## src/rtl/axi32_regbank_cell.sv

```systemverilog
// AXI4-Lite slave register bank: read-only ID word, R/W control words, live status words,
// and a sticky W1C interrupt block with an enable mask.
module axi32_regbank_cell #(
  parameter int          datawidth = 32,
  parameter int          addrwidth = 8,
  parameter int          ctrl_num  = 4,
  parameter int          stat_num  = 4,
  parameter logic [31:0] cbbid     = 32'h5446_0001
) (
  input  logic                          s_axi_clk_in,
  input  logic                          s_axi_reset_n_in,
  input  logic [addrwidth-1:0]          s_axi_awaddr_in,
  input  logic                          s_axi_awvalid_in,
  output logic                          s_axi_awready_out,
  input  logic [datawidth-1:0]          s_axi_wdata_in,
  input  logic [datawidth/8-1:0]        s_axi_wstrb_in,
  input  logic                          s_axi_wvalid_in,
  output logic                          s_axi_wready_out,
  output logic [1:0]                    s_axi_bresp_out,
  output logic                          s_axi_bvalid_out,
  input  logic                          s_axi_bready_in,
  input  logic [addrwidth-1:0]          s_axi_araddr_in,
  input  logic                          s_axi_arvalid_in,
  output logic                          s_axi_arready_out,
  output logic [datawidth-1:0]          s_axi_rdata_out,
  output logic [1:0]                    s_axi_rresp_out,
  output logic                          s_axi_rvalid_out,
  input  logic                          s_axi_rready_in,
  output logic [ctrl_num*datawidth-1:0] control_out,
  input  logic [stat_num*datawidth-1:0] status_in,
  input  logic [datawidth-1:0]          irq_src_in,
  output logic                          irq_out
);

  localparam int aw_word = addrwidth - 2;
  localparam int strb_w  = datawidth / 8;

  localparam logic [1:0] resp_okay   = 2'b00;
  localparam logic [1:0] resp_slverr = 2'b10;

  localparam logic [aw_word-1:0] idx_id   = '0;
  localparam logic [aw_word-1:0] idx_pend = aw_word'(32);
  localparam logic [aw_word-1:0] idx_en   = aw_word'(33);

  typedef enum logic [2:0] {W_IDLE, W_GOT_A, W_GOT_D, W_EXEC, W_RESP} wstate_t;
  typedef enum logic       {R_IDLE, R_DATA} rstate_t;

  wstate_t ws, ws_nxt;
  rstate_t rs, rs_nxt;

  logic                               live_q;
  logic [aw_word-1:0]                 awaddr_q;
  logic [datawidth-1:0]               wdata_q;
  logic [strb_w-1:0]                  wstrb_q;
  logic [1:0]                         bresp_q;
  logic [datawidth-1:0]               rdata_q;
  logic [1:0]                         rresp_q;

  logic [ctrl_num-1:0][datawidth-1:0] ctrl_q;
  logic [datawidth-1:0]               irq_en_q;
  logic [datawidth-1:0]               irq_pend_q;
  logic [datawidth-1:0]               irq_src_q;
  logic                               irq_q;

  logic                               aw_hs, w_hs, ar_hs, wr_exec;
  logic [ctrl_num-1:0]                wr_ctrl_hit;
  logic                               wr_en_hit, wr_pend_hit, wr_err;
  logic [datawidth-1:0]               wmask, w1c, irq_edge;
  logic [aw_word-1:0]                 ridx;
  logic [datawidth-1:0]               rd_data;
  logic                               rd_err;

  // Address bits [1:0] never take part in decoding.
  logic unused_addr_lsbs;
  assign unused_addr_lsbs = &{1'b0, s_axi_awaddr_in[1:0], s_axi_araddr_in[1:0]};

  // Holds the ready outputs low while reset is asserted and for the first cycle after release.
  always_ff @(posedge s_axi_clk_in or negedge s_axi_reset_n_in) begin
    if (!s_axi_reset_n_in) live_q <= 1'b0;
    else                   live_q <= 1'b1;
  end

  assign s_axi_awready_out = live_q & ((ws == W_IDLE) | (ws == W_GOT_D));
  assign s_axi_wready_out  = live_q & ((ws == W_IDLE) | (ws == W_GOT_A));
  assign s_axi_bvalid_out  = (ws == W_RESP);
  assign s_axi_bresp_out   = bresp_q;
  assign s_axi_arready_out = live_q & (rs == R_IDLE);
  assign s_axi_rvalid_out  = (rs == R_DATA);
  assign s_axi_rdata_out   = rdata_q;
  assign s_axi_rresp_out   = rresp_q;
  assign control_out       = ctrl_q;
  assign irq_out           = irq_q;

  assign aw_hs   = s_axi_awvalid_in & s_axi_awready_out;
  assign w_hs    = s_axi_wvalid_in  & s_axi_wready_out;
  assign ar_hs   = s_axi_arvalid_in & s_axi_arready_out;
  assign wr_exec = (ws == W_EXEC);

  // ---------------- write channel ----------------
  // NOTE: every output of a combinational block gets a default first, so no path can infer a latch.
  always_comb begin
    ws_nxt = ws;
    case (ws)
      W_IDLE:  if (aw_hs && w_hs) ws_nxt = W_EXEC;
               else if (aw_hs)    ws_nxt = W_GOT_A;
               else if (w_hs)     ws_nxt = W_GOT_D;
      W_GOT_A: if (w_hs)  ws_nxt = W_EXEC;
      W_GOT_D: if (aw_hs) ws_nxt = W_EXEC;
      W_EXEC:  ws_nxt = W_RESP;
      W_RESP:  if (s_axi_bready_in) ws_nxt = W_IDLE;
      default: ws_nxt = W_IDLE;
    endcase
  end

  // NOTE: sequential state uses non-blocking assignments so every flop samples pre-edge values.
  always_ff @(posedge s_axi_clk_in or negedge s_axi_reset_n_in) begin
    if (!s_axi_reset_n_in) begin
      ws       <= W_IDLE;
      awaddr_q <= '0;
      wdata_q  <= '0;
      wstrb_q  <= '0;
      bresp_q  <= resp_okay;
    end else begin
      ws <= ws_nxt;
      if (aw_hs) awaddr_q <= s_axi_awaddr_in[addrwidth-1:2];
      if (w_hs) begin
        wdata_q <= s_axi_wdata_in;
        wstrb_q <= s_axi_wstrb_in;
      end
      if (wr_exec) bresp_q <= wr_err ? resp_slverr : resp_okay;
    end
  end

  always_comb begin
    wr_ctrl_hit = '0;
    wr_en_hit   = (awaddr_q == idx_en);
    wr_pend_hit = (awaddr_q == idx_pend);
    for (int i = 0; i < ctrl_num; i++)
      if (awaddr_q == aw_word'(i + 1)) wr_ctrl_hit[i] = 1'b1;
    wr_err = ~(|wr_ctrl_hit | wr_en_hit | wr_pend_hit);
  end

  always_comb begin
    wmask = '0;
    for (int b = 0; b < strb_w; b++) wmask[8*b +: 8] = {8{wstrb_q[b]}};
  end

  assign w1c      = (wr_exec && wr_pend_hit) ? (wdata_q & wmask) : '0;
  assign irq_edge = irq_src_in & ~irq_src_q;

  // ---------------- register bank and interrupt block ----------------
  // NOTE: the bank is a handful of flops, not a RAM, so every word is reset to a known value.
  always_ff @(posedge s_axi_clk_in or negedge s_axi_reset_n_in) begin
    if (!s_axi_reset_n_in) begin
      ctrl_q     <= '0;
      irq_en_q   <= '0;
      irq_pend_q <= '0;
      irq_src_q  <= '0;
      irq_q      <= 1'b0;
    end else begin
      for (int i = 0; i < ctrl_num; i++)
        if (wr_exec && wr_ctrl_hit[i]) ctrl_q[i] <= (ctrl_q[i] & ~wmask) | (wdata_q & wmask);
      if (wr_exec && wr_en_hit) irq_en_q <= (irq_en_q & ~wmask) | (wdata_q & wmask);
      // A new edge wins over a W1C of the same bit in the same cycle.
      irq_pend_q <= (irq_pend_q & ~w1c) | irq_edge;
      irq_src_q  <= irq_src_in;
      irq_q      <= |(irq_pend_q & irq_en_q);
    end
  end

  // ---------------- read channel ----------------
  always_comb begin
    rd_data = '0;
    rd_err  = 1'b1;
    ridx    = s_axi_araddr_in[addrwidth-1:2];
    if (ridx == idx_id) begin
      rd_data = cbbid;
      rd_err  = 1'b0;
    end
    for (int i = 0; i < ctrl_num; i++)
      if (ridx == aw_word'(i + 1)) begin
        rd_data = ctrl_q[i];
        rd_err  = 1'b0;
      end
    for (int j = 0; j < stat_num; j++)
      if (ridx == aw_word'(16 + j)) begin
        rd_data = status_in[datawidth*j +: datawidth];
        rd_err  = 1'b0;
      end
    if (ridx == idx_pend) begin
      rd_data = irq_pend_q;
      rd_err  = 1'b0;
    end
    if (ridx == idx_en) begin
      rd_data = irq_en_q;
      rd_err  = 1'b0;
    end
  end

  always_comb begin
    rs_nxt = rs;
    case (rs)
      R_IDLE:  if (ar_hs) rs_nxt = R_DATA;
      R_DATA:  if (s_axi_rready_in) rs_nxt = R_IDLE;
      default: rs_nxt = R_IDLE;
    endcase
  end

  always_ff @(posedge s_axi_clk_in or negedge s_axi_reset_n_in) begin
    if (!s_axi_reset_n_in) begin
      rs      <= R_IDLE;
      rdata_q <= '0;
      rresp_q <= resp_okay;
    end else begin
      rs <= rs_nxt;
      if (ar_hs) begin
        rdata_q <= rd_data;
        rresp_q <= rd_err ? resp_slverr : resp_okay;
      end
    end
  end

endmodule

```

## config.mk

```make
export PLATFORM = ihp-sg13g2
export DESIGN_NAME = axi32_regbank_cell
export DESIGN_NICKNAME = d
export VERILOG_FILES = /design/src/rtl/axi32_regbank_cell.sv
export SDC_FILE = /design/constraint.sdc
export NUM_CORES = 1
export LEC_CHECK = 0
export CAP_MARGIN = 20
export CORE_ASPECT_RATIO = 0.9
export CORE_MARGIN = 20
export CORE_UTILIZATION = 46
export CTS_BUF_LIST = sg13g2_buf_4
export CTS_CLUSTER_DIAMETER = 80
export DETAILED_ROUTE_END_ITERATION = 8
export DONT_BUFFER_PORTS = 1
export GPL_TIMING_DRIVEN = 0
export PLACE_DENSITY = 0.74
export SYNTH_ARGS = -nofsm -noshare
export SYNTH_HDL_FRONTEND = slang
export SYNTH_SLANG_ARGS = --single-unit
```

## constraint.sdc

```tcl
create_clock -name s_axi_clk_in -period 3 [get_ports s_axi_clk_in]
set_input_delay 0.6 -clock s_axi_clk_in [delete_from_list [all_inputs] [get_ports s_axi_clk_in]]
set_output_delay 0.6 -clock s_axi_clk_in [all_outputs]
set_load 0.05 [all_outputs]
```

# Word level (Yosys, flattened, before mapping)

Cells that the tools add are included.

Input port bits: 219
Register bits: 308
Word-level logic and storage cells: 121
Output and inout bits: 170

Eq/ne operators: 24
Bitwise logic cells: 29
Mux-type cells: 39
Reduce and logical (&&, ||, !) cells: 12

Operator list:

| cell                 | count |
|---|---|
| $mux W32             | 11 |
| $and A32 B32 Y32     | 9 |
| $or A32 B32 Y32      | 6 |
| $not A32 Y32         | 3 |
| $reduce_or A32 Y1    | 1 |
| $mux W31             | 1 |
| $eq A6 B2 Y1 const B | 4 |
| $eq A6 B5 Y1 const B | 4 |
| $eq A6 B6 Y1 const B | 4 |
| $mux W3              | 6 |
| $mux W1              | 17 |
| $pmux W3 S5          | 1 |
| $eq A6 B1 Y1 const B | 2 |
| $eq A6 B3 Y1 const B | 2 |
| $logic_and A1 B1 Y1  | 7 |
| $and A1 B1 Y1        | 6 |
| $eq A3 B2 Y1 const B | 2 |
| $logic_not A6 Y1     | 1 |
| $mux W2              | 2 |
| $ne A2 B2 Y1 const B | 2 |
| $ne A4 B3 Y1 const B | 1 |
| $or A1 B1 Y1         | 4 |
| $reduce_and A4 Y1    | 1 |
| $reduce_or A4 Y1     | 1 |
| other kinds (6)      | 6 |

# Logic depth before layout (Yosys ltp)

Gate-level depths: netlist of the first run.

Depth after elaboration: 13
Depth in mapped cells: 8
Depth with buffers taken out: 5

# Worst setup path after synthesis of the first run

No wires, ideal clock.

Kind: input to register
Start: input s_axi_araddr_in[6]
End: register rdata_q[14], in the netlist s_axi_rdata_out[14]
Library setup time: 0.130 ns
Stages: 6
Path slack: 1.453 ns
Path buffers: 3
Required time: 2.870 ns
Data arrival time: 1.417 ns
Path through: buf_4 -> buf_8 -> buf_2 -> mux4_1 -> a221oi_1 -> a22oi_1

Word-level cells in the longest chain between the ends: 11
Elaborated cells on any way between the ends: 20
Classes of those cells: eq/ne: 10; mux: 10

RTL lines:

| element                | line | RTL |
|---|---|---|
| start: declaration     | 22   | `input logic [addrwidth-1:0] s_axi_araddr_in,` |
| $eq A6 B1 Y1           | 181  | `if (ridx == aw_word'(i + 1)) begin` |
| $mux W32 (4 in series) | 181  |  |
| $mux W32 (4 in series) | 186  | `if (ridx == aw_word'(16 + j)) begin` |
| $mux W32               | 190  | `if (ridx == idx_pend) begin` |
| $mux W32 (*)           | 194  | `if (ridx == idx_en) begin` |
| end signal: assignment | 217  | `rdata_q <= rd_data;` |
| end: declaration       | 56   | `logic [datawidth-1:0] rdata_q;` |

Every way passes the cells marked *; elsewhere a longest branch is shown, timed or not.
A chain may end at the register's enable or synchronous reset.

# Worst setup path in the final report of the first run

Start: register rs, in the netlist s_axi_rvalid_out
End: register rdata_q[5], in the netlist s_axi_rdata_out[5]

Word-level cells in the longest chain between the ends: 3

RTL lines:

| element                  | line | RTL |
|---|---|---|
| start: declaration       | 49   | `rstate_t rs, rs_nxt;` |
| start signal: assignment | 215  | `rs <= rs_nxt;` |
| $not A1 Y1               | 87   | `assign s_axi_arready_out = live_q & (rs == R_IDLE);` |
| $and A1 B1 Y1            | 87   |  |
| via s_axi_arready_out    | 24   | `output logic s_axi_arready_out,` |
| $and A1 B1 Y1            | 96   | `assign ar_hs = s_axi_arvalid_in & s_axi_arready_out;` |

The timed path passes the listed nets, and every way through them passes these cells.

==> impl_metrics.py, run 1 <==
metrics = {
    "detailed_routing": {
        "drtIter0Drc": 937,
        "wl_metal4_mm": 4.51,
        "routedWlPerCell_um": 62.2,
        "dr_wl_metal3_mm": 38.9,
        "postRouteAntennaNets": 0,
        "drt-pass1-iter-count": 6,
        "wirelength_mm": 81.7,
        "drc_errors": 0,
        "viasPerCell": 7.93,
        "vias": 10400,
        "wirelength_metal2_mm": 38.3,
    },
    "synth": {
        "synth_area_mm2": 0.0261,
        "avgSynthCellArea_um2": 21.6,
        "post_synth_inst_count": 1212,
        "seq_area_frac_synth_pct": 57.4,
        "synth_seq_cells": 306,
        "synthDistinctLibCells": 36,
        "yosysWarnings": 1,
        "synth_ff_type": "dfrbpq_1",
    },
    "power_and_ir_drop": {
        "p_per_area_mw_per_mm2": 373,
        "ir_drop_uv": 3800,
        "p_leak_uw": 1.97,
        "p_total_uw": 10200,
    },
    "sta": {
        "rsz0062_at_grt": "false",
        "slew_violations": 0,
        "fin_crit_sh_pct": 84.0,
        "finalSetupViolCount": 0,
        "timing.fmax_mhz": 397,
        "setup_slack_ps": 479,
        "min_period_ps": 2520,
        "finalHoldViolCount": 0,
        "fin_skew_ps": 24.7,
        "relSlewSlack_pct": 69.6,
        "fanout_violations": 0,
        "worst_pin_slew_ps": 761,
        "tns_ps": 0,
    },
    "die": {
        "die_x_um": 291,
        "rows": 59,
        "coreArea_mm2": 0.0560,
        "die_area_mm2": 0.0775,
        "die_y_um": 266,
        "tap_cells": 0,
        "boundaryPins": 389,
        "initial_core_util_pct": 46.7,
    },
    "worst_setup_path": {
        "critPathLaunchType": "flip-flop",
        "required_ps": 3280,
        "critPathMaxFanout": 8,
        "crit_path_cell_trace": "nor2b_1 -> nand2_1 -> buf_4 -> buf_1 -> buf_2 -> buf_1 -> buf_1 -> buf_1 -> a22oi_1",
        "crit_slowest_cell": "dfrbpq_1",
        "max_stage_delay_ps": 350,
        "crit_arrival_ps": 2800,
        "cp-end-kind": "flip-flop",
        "path_class": "flip-flop to flip-flop",
        "path_buf_inv": 6,
        "crit_top_cell": "buf_1",
        "critPathTopFamily": "buffers and inverters",
    },
    "clocking": {
        "cts_max_path_buffers": 3,
        "cts_root_buf": "buf_4",
        "cts_resized": 0,
        "clkTransAtPathRegs_ps": 60,
        "ctsHoldBuffers": 0,
        "cts_tree": "done",
        "insertion_delay_ps": 410,
        "cts-buffers-inserted": 49,
        "ctsHtreeMaxLevel": 3,
        "cts_setup_buffers": 0,
        "clock-sinks": 306,
    },
    "global_route": {
        "track_usage_pct": 13.4,
        "grt_overflow_total": 0,
        "grt_max_degree": 307,
        "grt_pass1_vias": 10300,
        "antenna_found_initial": 0,
        "grt_pass1_wl_mm": 107,
    },
    "placed_design": {
        "port_buffers": 0,
        "place_ws_ps": 231,
        "place_congestion": 0.612,
        "dp_hpwl_mm": 64.6,
    },
    "final_layout": {
        "n_fill_cell": 3032,
        "area_growth_pct": 4.16,
        "antennaDiodeCount": 0,
        "finalNetCount": 1528,
        "drive_gt1_share_pct": 10.7,
    },
    "hold_path": {
        "hold_path.class": "input pin to flip-flop",
    },
    "flow_run": {
        "maxCapViolCount": 0,
    },
    "status": {
        "status": "complete, no violations",
    },
}
## kinds of logic (layout without fill, tap and decap cells)
logic type,count (synthesis),after routing,synth area share (%)
AOI/OAI and AO/OA,270,270,10.8
buffers and inverters,224,323,7.22
and+or+nand+nor,165,165,5.66
DFF,306,306,57.4
other,2,3,0.0556
muxes,245,245,18.8
## worst reg2reg max path: stages, from the launching register on
cell and delay [ps]:
dfrbpq_1 350, nor2b_1 300, nand2_1 110, buf_4 130, buf_1 270, buf_2 210, buf_1 290, buf_1 240
buf_1 350, a22oi_1 150
## metal layers
| metal | GRT usage [%] | share of wire [%] | up-vias |
|---|---|---|---|
| Metal1 | - | - | 4757 |
| Metal2 | 30.9 | 47 | 5199 |
| Metal3 | 22.6 | 48 | 436 |
| Metal4 | 1.02 | 5.5 | 10 |
| Metal5 | 0 | 0.051 | - |
## power breakdown
part           internal [uW]  total [uW]  switching, uW
logic                    568        1310            746
registers               6330        7270            938
clock network            616        1580            960
total                   7510       10200           2640
## layout make-up
type	instances	area (um^2)	share of cell area, %
plain buffers	114	1280	4.71
clock buffers	49	711	2.61
clock inverters	5	41.7	0.153
inverters	110	604	2.22
multi-input cells	680	9240	33.9
flip-flops and latches	306	15000	55.1
tie cells	3	21.8	0.0800
repair buffers	45	327	1.20
## synthesized netlist by cell type, types with 2 or more instances
cell type / n / area [um^2]
dfrbpq_1: 306 / 15000
mux2_1: 221 / 4010
o21ai_1: 112 / 1020
inv_1: 107 / 582
a22oi_1: 97 / 1050
nand2_1: 44 / 319
buf_1: 41 / 298
nor2_1: 39 / 283
buf_2: 37 / 336
a221oi_1: 34 / 494
mux4_1: 24 / 914
and2_1: 22 / 200
buf_4: 22 / 319
a21oi_1: 21 / 191
buf_8: 14 / 330
nand4_1: 8 / 87.1
nand2b_1: 7 / 63.5
nand3_1: 7 / 63.5
a21o_1: 6 / 76.2
and3_1: 6 / 76.2
nor2b_1: 6 / 54.4
nor2_2: 4 / 43.5
and4_1: 3 / 43.5
inv_2: 3 / 21.8
nor3_1: 3 / 27.2
or2_1: 3 / 27.2
nor2b_2: 2 / 25.4
nor3_2: 2 / 32.7
nor4_2: 2 / 43.5
or3_1: 2 / 25.4
or4_1: 2 / 29.0
## through the flow
step / utilization (%) / hold slack [ps] / instance area (um^2) / std cells
after floorplan: - / 244 / 26100 / 1213
after global placement: 46.7 / 246 / 26100 / 1213
after detailed placement: 47.3 / 247 / 26500 / 1258
after CTS: 48.6 / 197 / 27200 / 1312
after global routing: 48.6 / 158 / 27200 / 1312
final: 48.6 / 205 / 27200 / 1312
## flip-flops by register name, summed over array words and instances (netlist names), 3 cells and up
name and count:
irq_en_q 32, awaddr_q 6, wdata_q 32, control_out 128
irq_src_q 32, s_axi_rdata_out 32, irq_pend_q 32, wstrb_q 4
ws 3
## path summary, 6_finish.rpt
path | depth (start not counted) | endpoint | slack (ps) | from
min reg2reg | 1 | irq_pend_q[22] | 260 | irq_src_q[22]
min in group asynchronous | 0 | irq_src_q[4] | 350 | s_axi_reset_n_in
max | 9 | s_axi_rdata_out[5] | 480 | s_axi_rvalid_out
max reg2reg | 9 | s_axi_rdata_out[5] | 480 | s_axi_rvalid_out
max in group asynchronous | 0 | control_out[10] | 2400 | s_axi_reset_n_in
min | 0 | irq_src_q[10] | 200 | irq_src_in[10]
## placed cells by master, fill, tap and decap left out
cell type	count
nor2_1	39
buf_4	71
tiehi	1
and3_1	6
nand2_1	44
nand3b_1	1
nor2b_2	2
a21oi_1	21
nand3_1	7
o21ai_1	112
and4_1	3
or3_1	2
tielo	2
or4_1	2
buf_2	37
or2_1	3
inv_4	2
nor2_2	4
buf_8	14
inv_2	5
dfrbpq_1	306
nor4_2	2
buf_1	86
a21o_1	6
and2_1	22
inv_1	108
a22oi_1	97
mux4_1	24
nand4_1	8
nand2b_1	7
nor3_2	2
a221oi_1	34
and2_2	1
nand2_2	1
nor2b_1	6
mux2_1	221
nor3_1	3
(Power assumes the default switching activity.)
==> inputs of run 2 (changes only) <==
--- a/config.mk
+++ b/config.mk
@@ -5,6 +5,7 @@
 export SDC_FILE = /design/constraint.sdc
 export NUM_CORES = 1
 export LEC_CHECK = 0
+export ABC_AREA = 1
 export CAP_MARGIN = 20
 export CORE_ASPECT_RATIO = 0.9
 export CORE_MARGIN = 20
==> constraint.sdc (replaced) <==
create_clock -name s_axi_clk_in -period 2.4 [get_ports s_axi_clk_in]
set_input_delay 0.48 -clock s_axi_clk_in [delete_from_list [all_inputs] [get_ports s_axi_clk_in]]
set_output_delay 0.48 -clock s_axi_clk_in [all_outputs]
set_load 0.05 [all_outputs]
==> impl_metrics.py, run 2 <==
metrics = {
    "synth": {
        "avgSynthCellArea_um2": 14.5,
        "yosysTopAreaCell": "dfrbpq_1",
        "ys_top_cells_by_area": "dfrbpq_1, nand2_1, nor3_1",
        "synth_area_mm2": 0.0282,
        "synthDistinctLibCells": 31,
        "yosysMostFrequentCell": "nand2_1",
        "post_synth_inst_count": 1947,
        "synth_seq_cells": 306,
        "ys_top_cells_by_count": "nand2_1, dfrbpq_1, inv_1",
        "synth_ff_type": "dfrbpq_1",
        "yosysWarnings": 1,
        "synth_top_area_share_pct": 53.2,
        "seq_area_frac_synth_pct": 53.2,
    },
    "worst_setup_path": {
        "max_stage_delay_ps": 480,
        "required_ps": 2670,
        "path_buf_inv": 5,
        "path_class": "flip-flop to flip-flop",
        "crit_arrival_ps": 2460,
        "cp-end-kind": "flip-flop",
        "critPathMaxFanout": 8,
        "crit_path_cell_trace": "nor2_1 -> nand2_2 -> inv_2 -> buf_2 -> buf_1 -> buf_1 -> buf_1 -> nor2_1 -> a21oi_1",
        "critPathTopFamily": "simple AND/OR/NAND/NOR gates",
        "crit_top_cell": "buf_1",
        "crit_slowest_cell": "nor2_1",
        "critPathLaunchType": "flip-flop",
    },
    "final_layout": {
        "drive_gt1_share_pct": 7.74,
        "area_growth_pct": 5.08,
        "multi_input_area_mm2": 0.0106,
        "final-seq-area_mm2": 0.0150,
        "antennaDiodeCount": 0,
        "layout_commonest_cell": "nand2_1",
        "n_fill_cell": 3524,
        "finalNetCount": 2310,
        "largest_reg_flops": 128,
        "layout_common_cells": "nand2_1, dfrbpq_1, inv_1, nor3_1, o21ai_1",
        "fin_util_pct": 49.3,
    },
    "die": {
        "die_x_um": 301,
        "die_y_um": 275,
        "tap_cells": 0,
        "rows": 61,
        "initial_core_util_pct": 46.9,
        "coreArea_mm2": 0.0601,
        "boundaryPins": 389,
        "die_area_mm2": 0.0827,
    },
    "detailed_routing": {
        "vias": 14700,
        "postRouteAntennaNets": 0,
        "drc_errors": 0,
        "drtIter0Drc": 1251,
        "routedWlPerCell_um": 43.9,
        "drt-pass1-iter-count": 5,
        "viasPerCell": 7.02,
        "wirelength_mm": 91.8,
        "wirelength_metal2_mm": 37.9,
        "wl_metal4_mm": 7.66,
        "dr_wl_metal3_mm": 45.4,
    },
    "clocking": {
        "cts_max_path_buffers": 3,
        "cts_root_buf": "buf_4",
        "ctsHtreeMaxLevel": 3,
        "clock-sinks": 306,
        "cts_setup_buffers": 0,
        "ctsHoldBuffers": 0,
        "cts_tree": "done",
        "cts-buffers-inserted": 49,
        "insertion_delay_ps": 410,
        "clkTransAtPathRegs_ps": 60,
    },
    "sta": {
        "fin_skew_ps": 26.3,
        "finalSetupViolCount": 0,
        "slew_violations": 0,
        "min_period_ps": 2190,
        "relSlewSlack_pct": 69.6,
        "setup_slack_ps": 211,
        "finalHoldViolCount": 0,
        "fin_crit_sh_pct": 91.2,
        "fanout_violations": 0,
        "worst_pin_slew_ps": 761,
        "tns_ps": 0,
        "timing.fmax_mhz": 457,
        "rsz0062_at_grt": "false",
    },
    "global_route": {
        "grt_pass1_wl_mm": 124,
        "grt_pass1_vias": 13700,
        "grt_max_degree": 307,
        "antenna_found_initial": 0,
        "track_usage_pct": 13.9,
        "grt_overflow_total": 0,
    },
    "power_and_ir_drop": {
        "p_per_area_mw_per_mm2": 468,
        "ir_drop_uv": 7610,
        "p_leak_uw": 2.02,
    },
    "placed_design": {
        "place_congestion": 0.573,
        "port_buffers": 0,
        "place_ws_ps": 105,
        "dp_hpwl_mm": 74.4,
    },
    "hold_path": {
        "hold_path.class": "input pin to flip-flop",
    },
    "status": {
        "status": "complete, no violations",
    },
    "flow_run": {
        "maxCapViolCount": 0,
    },
}
## run 2: changes by cell type in the layout (fill, tap and decap cells not counted), moves of 97 or more
cell	before	now
nor3_1	3	232
mux2_1	221	5
a22oi_1	97	0
nor2_1	39	181
nand2_1	44	415
inv_1	108	262
## run 2: report_power, final
part	switching, uW	internal, uW	total, uW
combinational	1380	639	2020
clock	1200	770	1970
sequential	1620	8250	9880
## run 2: logic make-up after synthesis
| family | Yosys count | synth area share [%] |
|---|---|---|
| AO/OA/AOI/OAI | 278 | 9.08 |
| flip-flops | 306 | 53.2 |
| AND/OR/NAND/NOR | 976 | 28.0 |
| other | 2 | 0.0515 |
| buffers and inverters | 379 | 9.28 |
| multiplexers | 6 | 0.393 |
## run 2: area by class of cell
cell class	count	area share, %
Timing Repair Buffer	92	2.25
Multi-Input combinational cell	1260	35.7
Inverter	265	4.92
Clock inverter	4	0.129
Buffer	114	3.91
Clock buffer	49	2.40
Sequential cell	306	50.6
Tie cell	3	0.0735
## run 2: layer usage
layer / share of wire, % / track usage (%) / vias up
Metal3: 50 / 24.6 / 908
Metal2: 41 / 30.3 / 6992
Metal1: - / - / 6740
Metal5: 0.82 / 0.237 / -
Metal4: 8.3 / 1.18 / 52
## run 2: what timing repair did
item / in CTS / in global routing
setup endpoints to repair: 0 / 10
endpoints found under the hold margin: 0 / 0
gates resized for setup: 0 / 1
## run 2: path summary, 6_finish.rpt
kind                                  start             endpoint  slack, ps  cells after the start
setup / recovery           s_axi_rvalid_out   s_axi_rdata_out[8]        210                      9
hold / removal               irq_src_in[16]        irq_src_q[16]        100                      0
setup reg to reg           s_axi_rvalid_out   s_axi_rdata_out[8]        210                      9
hold reg to reg               irq_src_q[19]       irq_pend_q[19]        260                      1
max in group asynchronous  s_axi_reset_n_in  s_axi_rdata_out[22]       1750                      0
min in group asynchronous  s_axi_reset_n_in          awaddr_q[3]        250                      0
## run 2: worst register-to-register path: stages (launching register included)
cell and delay (ps):
dfrbpq_1 310, nor2_1 480, nand2_2 320, inv_2 120, buf_2 120, buf_1 200
buf_1 140, buf_1 200, nor2_1 80, a21oi_1 80
## run 2: per-stage QoR
stage | instance area (um^2) | power [uW] | hold slack (ps) | instances
4_1_cts | 29600 | 13800 | 82.2 | 2093
3_3_place_gp | 28200 | 11800 | 247 | 1948
2_1_floorplan | 28200 | 10900 | 244 | 1948
6_report | 29600 | 13900 | 98.1 | 2093
5_1_grt | 29600 | 14300 | 46.2 | 2093
3_5_place_dp | 28900 | 11900 | 248 | 2040
==> inputs of run 3 (changes only) <==
--- a/config.mk
+++ b/config.mk
@@ -8,13 +8,12 @@
 export ABC_AREA = 1
 export CAP_MARGIN = 20
 export CORE_ASPECT_RATIO = 0.9
-export CORE_MARGIN = 20
 export CORE_UTILIZATION = 46
 export CTS_BUF_LIST = sg13g2_buf_4
 export CTS_CLUSTER_DIAMETER = 80
 export DETAILED_ROUTE_END_ITERATION = 8
 export DONT_BUFFER_PORTS = 1
-export GPL_TIMING_DRIVEN = 0
+export GPL_TIMING_DRIVEN = 1
 export PLACE_DENSITY = 0.74
 export SYNTH_ARGS = -nofsm -noshare
 export SYNTH_HDL_FRONTEND = slang
==> impl_metrics.py, run 3 (synthesized netlist as in run 2, its figures left out) <==
metrics = {
    "final_layout": {
        "drive_gt1_share_pct": 5.50,
        "layout_commonest_cell": "nand2_1",
        "largest_reg_flops": 128,
        "area_growth_pct": 2.57,
        "layout_common_cells": "nand2_1, dfrbpq_1, inv_1, nor3_1, o21ai_1",
        "finalNetCount": 2253,
        "antennaDiodeCount": 0,
        "fin_util_pct": 48.1,
    },
    "worst_setup_path": {
        "cp-end-kind": "flip-flop",
        "required_ps": 2690,
        "critPathLaunchType": "flip-flop",
        "crit_arrival_ps": 2190,
        "path_class": "flip-flop to flip-flop",
        "critPathMaxFanout": 8,
    },
    "global_route": {
        "grt_pass1_vias": 13100,
        "grt_pass1_wl_mm": 113,
        "grtUsagemetal3_pct": 23.1,
        "busiest_layer": "Metal2",
        "grt_max_degree": 307,
        "use_metal2_pct": 28.1,
        "grt_overflow_total": 0,
        "track_usage_pct": 12.8,
        "antenna_found_initial": 1,
        "use_metal4_pct": 0.442,
    },
    "detailed_routing": {
        "routedWlPerCell_um": 39.4,
        "vias": 13700,
        "wirelength_mm": 80.3,
        "drtIter0Drc": 1050,
        "drt-pass1-iter-count": 5,
        "postRouteAntennaNets": 0,
        "viasPerCell": 6.70,
        "drc_errors": 0,
    },
    "placed_design": {
        "port_buffers": 0,
        "place_congestion": 0.614,
        "dp_hpwl_mm": 64.8,
    },
    "clocking": {
        "cts_resized": 0,
        "cts_max_path_buffers": 3,
        "ctsHtreeMaxLevel": 3,
        "insertion_delay_ps": 410,
        "cts-buffers-inserted": 49,
        "cts_root_buf": "buf_4",
        "clkTransAtPathRegs_ps": 60,
        "cts_tree": "done",
        "cts_setup_buffers": 0,
        "clock-sinks": 306,
        "ctsHoldBuffers": 0,
    },
    "power_and_ir_drop": {
        "p_comb_share_pct": 13.2,
        "p_seq_share_pct": 72.3,
        "p_sw_uw": 4050,
        "internal_power_uw": 9610,
        "ir_drop_uv": 33100,
        "p_leak_uw": 2.06,
        "swShare_pct": 29.6,
        "p_per_area_mw_per_mm2": 472,
        "power.share.clock_pct": 14.5,
    },
    "hold_path": {
        "hold_path.class": "input pin to flip-flop",
    },
    "sta": {
        "rsz0062_at_grt": "false",
        "slew_violations": 0,
        "holdWs_ps": 88.3,
        "fanout_violations": 0,
        "min_period_ps": 1900,
        "timing.fmax_mhz": 526,
        "relSlewSlack_pct": 69.9,
        "finalSetupViolCount": 0,
        "worst_pin_slew_ps": 754,
        "finalHoldViolCount": 0,
        "fin_crit_sh_pct": 79.2,
        "tns_ps": 0,
        "fin_skew_ps": 21.9,
    },
    "die": {
        "rows": 61,
        "die_x_um": 296,
        "die_y_um": 270,
        "initial_core_util_pct": 46.9,
        "tap_cells": 0,
        "boundaryPins": 389,
        "coreArea_mm2": 0.0601,
        "die_area_mm2": 0.0799,
    },
    "flow_run": {
        "maxCapViolCount": 0,
    },
    "status": {
        "status": "complete, no violations",
    },
}
run 3: routing by layer:
layer	part of all wire [%]	routed length, um
Metal3	50	40400
Metal4	5.6	4470
Metal2	44	35000
Metal5	0.44	351
run 3: cell type report:
| class | count | area, um^2 |
|---|---|---|
| sequential | 306 | 15000 |
| fill | 3574 | 31200 |
| clock inverter | 6 | 47.2 |
| timing repair buffer | 149 | 1120 |
| clock buffer | 49 | 711 |
| multi-input combinational | 1260 | 10600 |
| inverter | 265 | 1460 |
| tie | 3 | 21.8 |
run 3: critical path: stages (launching register included):
cell	delay [ps]
dfrbpq_1	260
nand3_1	360
inv_4	130
nand3b_1	380
buf_2	270
buf_1	180
o21ai_1	140
o21ai_1	80
run 3: worst paths after layout:
check / start / end / slack, ps / cells after the start
setup / recovery: ws[1] / irq_pend_q[26] / 500 / 7
hold / removal: irq_src_in[3] / irq_src_q[3] / 90 / 0
setup reg to reg: ws[1] / irq_pend_q[26] / 500 / 7
hold reg to reg: irq_src_q[11] / irq_pend_q[11] / 260 / 1
max in group asynchronous: s_axi_reset_n_in / s_axi_rdata_out[24] / 1920 / 0
min in group asynchronous: s_axi_reset_n_in / irq_src_q[8] / 200 / 0
run 3: metrics by stage:
| stage | std cells | instance area [um^2] | setup WS [ps] | power (uW) |
|---|---|---|---|---|
| finish | 2038 | 28900 | 499 | 13700 |
| CTS | 2038 | 28900 | 496 | 13600 |
| detailed placement | 1983 | 28200 | 482 | 11800 |
| global route | 2038 | 28900 | 361 | 14100 |
| global placement | 1983 | 28200 | 531 | 11700 |
| floorplan | 1948 | 28200 | 939 | 10900 |
run 3: power by group through the flow:
stage	Combinational (uW)	Clock, uW	Sequential [uW]
finish	1800	1980	9880
CTS	1790	1950	9890
global placement	1700	0	9970
detailed placement	1790	0	10000
floorplan	1310	0	9590
global route	2030	2130	9990
